### src/rtl/guess_scorer_pkg.sv
// Shared definitions for the guess scorer.
//   state_e     : 2-bit FSM state encoding (S_WAIT/S_SPIN/S_SHOW/S_OVER)
//   DEF_NUM_POS : default number of spinner positions
//   DEF_POS_W   : default width of the spinner position bus
package guess_scorer_pkg;

  typedef enum logic [1:0] {
    S_WAIT = 2'd0,
    S_SPIN = 2'd1,
    S_SHOW = 2'd2,
    S_OVER = 2'd3
  } state_e;

  localparam int DEF_NUM_POS = 6;
  localparam int DEF_POS_W   = 3;

endpackage

### src/rtl/guess_scorer_popcount.sv
// guess_popcount: combinational count of set bits in the guess vector.
//   guess_i : NUM_POS-bit player guess
//   cnt_o   : number of bits set in guess_i
module guess_popcount #(
  parameter int NUM_POS = 6,
  parameter int CNT_W   = $clog2(NUM_POS + 1)
) (
  input  logic [NUM_POS-1:0] guess_i,
  output logic [CNT_W-1:0]   cnt_o
);

  always_comb begin
    cnt_o = '0;
    for (int i = 0; i < NUM_POS; i++) cnt_o = cnt_o + CNT_W'(guess_i[i]);
  end

endmodule

### src/rtl/guess_scorer.sv
// guess_scorer: scores each spinner stop against the player's guess over a
// fixed-length game and drives the 7-seg decimal point.
//   clk_i/rst_i  : clock, synchronous active-high reset
//   pos_i        : current spinner position
//   running_i    : 1 = spinning, 0 = stopped
//   guess_i      : one bit per position
//   clear_i      : new-game request
//   dp_o         : decimal point (solid hit, blinking miss, game-over verdict)
//   hit_o/miss_o : 1-cycle result pulses, first show cycle
//   score_o/streak_o/rounds_o : game counters
//   game_over_o  : high while the game is finished
module guess_scorer
  import guess_scorer_pkg::*;
#(
  parameter int NUM_POS    = DEF_NUM_POS,
  parameter int POS_W      = DEF_POS_W,
  parameter int MAX_PICKS  = 1,
  parameter int ROUNDS     = 8,
  parameter int SCORE_W    = 4,
  parameter int SHOW_CYC   = 16,
  parameter int BLINK_LOG2 = 2
) (
  input  logic               clk_i,
  input  logic               rst_i,
  input  logic [POS_W-1:0]   pos_i,
  input  logic               running_i,
  input  logic [NUM_POS-1:0] guess_i,
  input  logic               clear_i,
  output logic               dp_o,
  output logic               hit_o,
  output logic               miss_o,
  output logic [SCORE_W-1:0] score_o,
  output logic [SCORE_W-1:0] streak_o,
  output logic [SCORE_W-1:0] rounds_o,
  output logic               game_over_o
);

  localparam int CNT_W = $clog2(NUM_POS + 1);
  // Counter must be wide enough for both the show length and the blink tap.
  localparam int SHOW_W = ($clog2(SHOW_CYC) > BLINK_LOG2) ? $clog2(SHOW_CYC) : BLINK_LOG2 + 1;
  localparam logic [SHOW_W-1:0]  SHOW_INIT = SHOW_W'(SHOW_CYC - 1);
  localparam logic [SCORE_W-1:0] ROUNDS_C  = SCORE_W'(ROUNDS);
  localparam logic [SCORE_W-1:0] SAT_MAX   = '1;

  state_e             state_q, state_d;
  logic [SHOW_W-1:0]  show_cnt_q, show_cnt_d;
  logic [SCORE_W-1:0] score_q, score_d, streak_q, streak_d, rounds_q, rounds_d;
  logic               hit_q, hit_d, hit_p_q, hit_p_d, miss_p_q, miss_p_d;

  logic [CNT_W-1:0]      picks;
  logic [2**POS_W-1:0]   guess_ext;
  logic                  hit, stop_evt, last_round;

  guess_popcount #(.NUM_POS(NUM_POS), .CNT_W(CNT_W)) u_pop (
    .guess_i (guess_i),
    .cnt_o   (picks)
  );

  // Zero-extend the guess so an out-of-range position indexes a 0 bit.
  always_comb begin
    guess_ext = '0;
    guess_ext[NUM_POS-1:0] = guess_i;
  end

  assign hit = ({1'b0, pos_i} < (POS_W+1)'(NUM_POS)) && guess_ext[pos_i] &&
               (picks <= CNT_W'(MAX_PICKS));
  assign stop_evt   = (state_q == S_SPIN) && !running_i;
  assign last_round = (rounds_q == ROUNDS_C);

  // Next-state logic
  always_comb begin
    state_d = state_q;
    if (clear_i) state_d = running_i ? S_SPIN : S_WAIT;
    else begin
      case (state_q)
        S_WAIT: if (running_i) state_d = S_SPIN;
        S_SPIN: if (!running_i) state_d = S_SHOW;
        S_SHOW: if (running_i || show_cnt_q == '0)
                  state_d = last_round ? S_OVER : (running_i ? S_SPIN : S_WAIT);
        default: state_d = S_OVER;
      endcase
    end
  end

  // Counters and result latches
  always_comb begin
    show_cnt_d = show_cnt_q;
    score_d    = score_q;
    streak_d   = streak_q;
    rounds_d   = rounds_q;
    hit_d      = hit_q;
    hit_p_d    = 1'b0;
    miss_p_d   = 1'b0;
    if (clear_i) begin
      show_cnt_d = '0;
      score_d    = '0;
      streak_d   = '0;
      rounds_d   = '0;
      hit_d      = 1'b0;
    end else if (stop_evt) begin
      show_cnt_d = SHOW_INIT;
      hit_d      = hit;
      hit_p_d    = hit;
      miss_p_d   = !hit;
      if (hit && score_q != SAT_MAX) score_d = score_q + SCORE_W'(1);
      if (!hit) streak_d = '0;
      else if (streak_q != SAT_MAX) streak_d = streak_q + SCORE_W'(1);
      if (!last_round) rounds_d = rounds_q + SCORE_W'(1);
    end else if (state_q == S_SHOW && show_cnt_q != '0) begin
      show_cnt_d = show_cnt_q - SHOW_W'(1);
    end
  end

  always_ff @(posedge clk_i) begin
    if (rst_i) begin
      state_q    <= S_WAIT;
      show_cnt_q <= '0;
      score_q    <= '0;
      streak_q   <= '0;
      rounds_q   <= '0;
      hit_q      <= 1'b0;
      hit_p_q    <= 1'b0;
      miss_p_q   <= 1'b0;
    end else begin
      state_q    <= state_d;
      show_cnt_q <= show_cnt_d;
      score_q    <= score_d;
      streak_q   <= streak_d;
      rounds_q   <= rounds_d;
      hit_q      <= hit_d;
      hit_p_q    <= hit_p_d;
      miss_p_q   <= miss_p_d;
    end
  end

  // dp depends only on flops, so it is as clean as a registered output.
  always_comb begin
    case (state_q)
      S_SPIN:  dp_o = 1'b0;
      S_SHOW:  dp_o = hit_q | show_cnt_q[BLINK_LOG2];
      S_OVER:  dp_o = ({score_q, 1'b0} >= (SCORE_W+1)'(ROUNDS));
      default: dp_o = hit_q;
    endcase
  end

  assign hit_o       = hit_p_q;
  assign miss_o      = miss_p_q;
  assign score_o     = score_q;
  assign streak_o    = streak_q;
  assign rounds_o    = rounds_q;
  assign game_over_o = (state_q == S_OVER);

endmodule

### config.mk
export PLATFORM = ihp-sg13g2
export DESIGN_NAME = guess_scorer
export DESIGN_NICKNAME = d
export VERILOG_FILES = /design/src/rtl/guess_scorer_pkg.sv /design/src/rtl/guess_scorer_popcount.sv /design/src/rtl/guess_scorer.sv
export SDC_FILE = /design/constraint.sdc
export NUM_CORES = 1
export LEC_CHECK = 0
export ABC_CLOCK_PERIOD_IN_PS = 1500
export BUFFER_PORTS_ARGS = -buffer_cell sg13g2_buf_4
export CELL_PAD_IN_SITES_DETAIL_PLACEMENT = 1
export CELL_PAD_IN_SITES_GLOBAL_PLACEMENT = 2
export CORE_AREA = 35 35 131 105
export CTS_CLUSTER_SIZE = 8
export DETAILED_ROUTE_END_ITERATION = 12
export DIE_AREA = 0 0 166 140
export GPL_TIMING_DRIVEN = 0
export PLACE_DENSITY_LB_ADDON = 0.12
export REMOVE_ABC_BUFFERS = 1
export SLEW_MARGIN = 20
export SYNTH_ARGS = -nofsm -noshare
export SYNTH_HDL_FRONTEND = slang
export SYNTH_SLANG_ARGS = --single-unit
export TNS_END_PERCENT = 30
### constraint.sdc
create_clock -name clk_i -period 1.5 [get_ports clk_i]
set_clock_uncertainty 0.2 [all_clocks]
set_input_delay 0.15 -clock clk_i [delete_from_list [all_inputs] [get_ports clk_i]]
set_output_delay 0.15 -clock clk_i [all_outputs]
set_load 0.02 [all_outputs]
## Yosys cells after proc, flatten, opt, wreduce, memory -nomap -nowiden

Index checks and enable logic that the tools add are counted.

| storage, ports and cells | value |
|---|---|
| bits in registers | 21 |
| input port bits | 13 |

| cells by class | value |
|---|---|
| add/sub/neg operators | 9 |
| magnitude comparators | 4 |
| equality and inequality tests | 10 |
| multiplexer cells | 14 |
| bitwise operators | 3 |
| reductions and logical operators | 18 |

Operators with widths:

| cell | count |
|---|---|
| $mux 4 | 4 |
| $add 3x1->3 | 4 |
| $add 4x1->4 const B | 3 |
| $mux 2 | 5 |
| $ne 3x3->1 const B | 3 |
| $ne 4x4->1 const B | 2 |
| $pmux 2 s3 | 1 |
| $reduce_and 2->1 | 3 |
| $ge 5x4->1 const B | 1 |
| $logic_and 1x1->1 | 5 |
| $eq 2x2->1 const B | 2 |
| $eq 4x4->1 const B | 1 |
| $logic_not 4->1 | 1 |
| $lt 3x4->1 const B | 1 |
| $reduce_bool 4->1 | 1 |
| $sub 4x1->4 const B | 1 |
| $bmux 1 s3 | 1 |
| $le 3x1->1 const B | 1 |
| $lt 3x3->1 const B | 1 |
| $pmux 1 s3 | 1 |
| $reduce_and 3->1 | 1 |
| $reduce_or 3->1 | 1 |
| $add 1x1->2 | 1 |
| $eq 2x1->1 const B | 1 |
| other kinds (9) | 12 |

## Logic depth before layout (Yosys ltp)

| logic depth | value |
|---|---|
| depth in word-level cells | 9 |
| depth in mapped cells | 7 |

## Modules after synthesis

A second synthesis with hierarchy kept.

| second synthesis, totals | value |
|---|---|
| cell total of the unflattened synthesis | 166 |
| area total of the unflattened synthesis | 2516.6 um^2 |

Modules (own cells, without submodules):

| module | times used | cells each | area each (um^2) | sequential area each (um^2) |
|---|---|---|---|---|
| guess_scorer | 1 | 126 | 2097.4 | 1028.8 |
| guess_popcount | 1 | 40 | 419.1 | 0.0 |

## Least setup slack after synthesis

Ideal clock, no wire load.

| timing path | value |
|---|---|
| path kind | flip-flop to flip-flop |
| start | reg state_q[1] |
| end | reg score_q[1], in the netlist score_o[1] |
| setup time | 0.138 ns |
| data arrival time | 0.806 ns |
| setup slack | 0.356 ns |
| stages on the path, launching flop included | 7 |
| period minus slack after synthesis | 1.144 ns |
| cells stage by stage | dfrbpq_1 nor2_2 and2_1 buf_2 buf_8 nand4_1 a221oi_1 |

| on the way | value |
|---|---|
| longest elaborated chain between the ends | 3 |

RTL lines:

| what | line | RTL |
|---|---|---|
| start, declared | guess_scorer.sv:45 | `state_e state_q, state_d;` |
| start signal, assigned | guess_scorer.sv:125 | `state_q <= state_d;` |
| $eq 2x1->1 | guess_scorer.sv:67 | `assign stop_evt = (state_q == S_SPIN) && !running_i;` |
| $logic_and 1x1->1 | guess_scorer.sv:67 |  |
| $reduce_and 2->1 (no line) | n/a |  |
| end signal, assigned | guess_scorer.sv:127 | `score_q <= score_d;` |
| end, declared | guess_scorer.sv:47 | `logic [SCORE_W-1:0] score_q, score_d, streak_q, streak_d, rounds_q, rounds_d;` |

No other way between the ends.
A chain may end at the register's enable or synchronous reset.

## Final worst setup path

| timing path | value |
|---|---|
| start | reg state_q[1] |
| end | reg streak_q[2], in the netlist streak_o[2] |

| on the way | value |
|---|---|
| longest elaborated chain between the ends | 3 |

RTL lines:

| what | line | RTL |
|---|---|---|
| $eq 2x1->1 | guess_scorer.sv:67 |  |
| $logic_and 1x1->1 | guess_scorer.sv:67 |  |
| $reduce_and 2->1 (no line) | n/a |  |
| end signal, assigned | guess_scorer.sv:128 | `streak_q <= streak_d;` |
| end, declared | guess_scorer.sv:47 |  |

No other way between the ends.

==> results.json <==
{
  "synth_seq_cells": 21,
  "die_x_um": 166,
  "root_buffer": "buf_4",
  "initial_utilization_pct": 35.5,
  "layout-drive-gt1-share_pct": 21.8,
  "cp_top_family": "simple AND/OR/NAND/NOR gates",
  "metal2_length_mm": 2.93,
  "place_congestion": 0.498,
  "synthFlopType": "dfrbpq_1",
  "power_switching_uw": 182,
  "period_minus_slack_ns": 1.33,
  "drt_first_iter_violations": 36,
  "hold_class": "primary input to register",
  "critPathLaunchType": "register",
  "syn_area_um2": 2180,
  "drc": 0,
  "place_area_um2": 2700,
  "p_total_mw": 1.11,
  "finalSetupTns_ns": 0,
  "cts_setup_buffers": 0,
  "htreeDepth": 2,
  "ant_nets": 0,
  "cp_slowest_cell": "dfrbpq_1",
  "status": "completed",
  "drt_wl_total_mm": 5.02,
  "fin_area_um2": 2810,
  "crit_chain": "nor2_2 -> and2_2 -> buf_2 -> nand3_1 -> and2_1 -> nor4_2",
  "synth_cell_types": 31,
  "max_stage_delay_ns": 0.25,
  "die_h_um": 140,
  "final_core_util_pct": 45.7,
  "dp_hpwl_mm": 4.09,
  "critPathMaxFanout": 8,
  "irDropWorstVdd_v": 0.00318,
  "hold_viol": 0,
  "clk_path_buf_depth": 2,
  "diodes": 0,
  "io_buffer_count": 28,
  "io-pin-count": 29,
  "synth_cells": 136,
  "synth_area_leaders": "dfrbpq_1, a21oi_1, nor2_1",
  "insertion_delay_ns": 0.19,
  "core_um2": 6140,
  "period_share_pct": 88.9,
  "rows": 17,
  "nNetsFinal": 205,
  "synth.largest_area_cell": "dfrbpq_1",
  "fmax_mhz": 750,
  "crit_buf_inv": 1,
  "setup_viol": 0,
  "avgViaCountPerCell": 5.51,
  "grt_pass1_wl_mm": 7.75,
  "leakage_nw": 204,
  "detailedPlace.worstSlack_ns": 0.0158,
  "cts_buffers": 5,
  "end_kind": "register",
  "cts_tree": "done",
  "ys_warn_count": 1,
  "critPathKind": "register to register",
  "tightest_slew_ns": 0.302,
  "synth_top_area_share_pct": 47.3,
  "seq_area_frac_synth_pct": 47.3,
  "drv_fanout": 0,
  "clock_sinks": 21,
  "p_int_uw": 929,
  "dr_wl_metal3_mm": 2.08,
  "grt_max_degree": 9,
  "seqPwrFrac_pct": 69.2,
  "clk_pin_slew_ns": 0.05,
  "die-area_um2": 23200,
  "avgRoutedWirePerCell_um": 26.0,
  "power.share.switching_pct": 16.4,
  "cp.arrival_ns": 1.19,
  "antenna_found_initial": 0,
  "grt.total_usage_pct": 2.97,
  "drv_slew": 0,
  "wl_metal4_um": 9,
  "slew-limit-headroom_pct": 88.0,
  "fin_ws_ns": 0.166,
  "comb_power_share_pct": 7.4,
  "grt_pass1_vias": 1152,
  "syn_to_final_growth_pct": 28.8,
  "powerDensity_nw_per_um2": 396,
  "firstDrtPassIters": 3,
  "maxCapViolations": 0,
  "rsz0062_at_grt": "no",
  "crit_required_ns": 1.36,
  "tap_cells": 0,
  "vias": 1064,
  "grt_overflow": 0,
  "pwr-share-clk_pct": 23.4,
  "postSynthAreaPerCell_um2": 16.0,
  "fillCellCount": 445
}
cell usage after synthesis, types with 2 or more instances:
cell	count
nor3_2	2
o21ai_1	9
buf_4	2
inv_1	9
nand2_1	5
xor2_1	3
buf_1	2
or2_1	4
and4_1	4
a21oi_1	14
nor4_1	2
nand4_1	4
nor4_2	2
nor2_1	12
nand2b_1	3
a221oi_1	4
and2_1	4
nand3_1	8
nor2b_1	5
dfrbpq_1	21
mux2_1	2
nor3_1	6
worst register-to-register path, stage by stage (launching register included):
cell and delay [ns]:
dfrbpq_1 0.25, nor2_2 0.10, and2_2 0.17, buf_2 0.15, nand3_1 0.13, and2_1 0.12, nor4_2 0.08
per-stage QoR:
| step | hold slack (ns) | instances |
|---|---|---|
| after floorplan | 0.00278 | 150 |
| after global placement | 0.0774 | 178 |
| after detailed placement | 0.0824 | 185 |
| after CTS | 0.0190 | 194 |
| after global routing | 0.0197 | 193 |
| final | 0.0313 | 193 |
area by class of cell:
type | instances | area [µm²] | area share, %
clock inverters | 3 | 16.3 | 0.582
repair buffers | 35 | 468 | 16.7
clock buffers | 5 | 72.6 | 2.59
multi-input cells | 99 | 1020 | 36.3
inverters | 9 | 49.0 | 1.75
tie cells | 21 | 152 | 5.43
flip-flops and latches | 21 | 1030 | 36.7
state kept, by name, indices dropped and copies added, names as in the netlist:
signal / count
hit_o: 1
miss_o: 1
streak_o: 4
show_cnt_q: 4
state_q: 2
score_o: 4
rounds_o: 4
hit_q: 1
layer usage:
metal / track usage, % / vias to the layer above / part of all wire, %
Metal1: - / 591 / -
Metal2: 7.46 / 471 / 58
Metal3: 4.73 / 2 / 41
Metal4: 0 / 0 / 0.18
Metal5: 0 / - / 0
what timing repair did:
item,4_1_cts,5_1_grt
cloned,0,0
hold buffers,1,0
endpoints found under the hold margin,1,0
endpoints found under the setup margin,1,2
gates resized for setup,1,1
power groups by stage:
stage	Clock, mW	Sequential [mW]	Combinational [mW]
2_1_floorplan	0	0.778	0.0392
3_3_place_gp	0	0.778	0.0732
3_5_place_dp	0	0.778	0.0809
4_1_cts	0.273	0.768	0.0831
5_1_grt	0.295	0.768	0.0921
6_report	0.260	0.768	0.0824
cell families after synthesis:
logic type | count (synthesis) | share of synthesized area [%]
AOI/OAI and AO/OA | 29 | 13.4
xor gates and xnor gates | 4 | 2.67
buffers and inverters | 15 | 5.75
DFF | 21 | 47.3
muxes | 2 | 1.67
other | 1 | 0.333
and+or+nand+nor | 64 | 28.9
path summary, 6_finish.rpt:
path / startpoint / endpoint / slack [ns] / cells after the start
min reg2reg: show_cnt_q[3] / show_cnt_q[3] / 0.13 / 2
max reg2reg: state_q[1] / streak_o[2] / 0.17 / 6
max: state_q[1] / streak_o[2] / 0.17 / 6
min: running_i / state_q[0] / 0.03 / 4
placed cells by master (no fill, tap or decap):
cell,instances
or2_1,4
nand2_1,5
a22oi_1,1
a21oi_1,14
nor2_2,1
nor3_1,6
a21oi_2,1
nor4_2,2
and4_1,4
buf_2,1
o21ai_1,9
tiehi,21
a221oi_1,4
nand4_1,4
nor2b_1,5
or3_1,1
nor2_1,12
and2_1,3
mux2_1,2
nand2b_1,3
nand2_2,1
dlygate4sd3_1,1
buf_4,33
xor2_1,3
xnor2_1,1
inv_1,12
buf_1,5
and2_2,1
nor3_2,2
dfrbpq_1,21
nand3_1,8
nor4_1,2
Note: power is estimated with default switching activity, not from simulation.
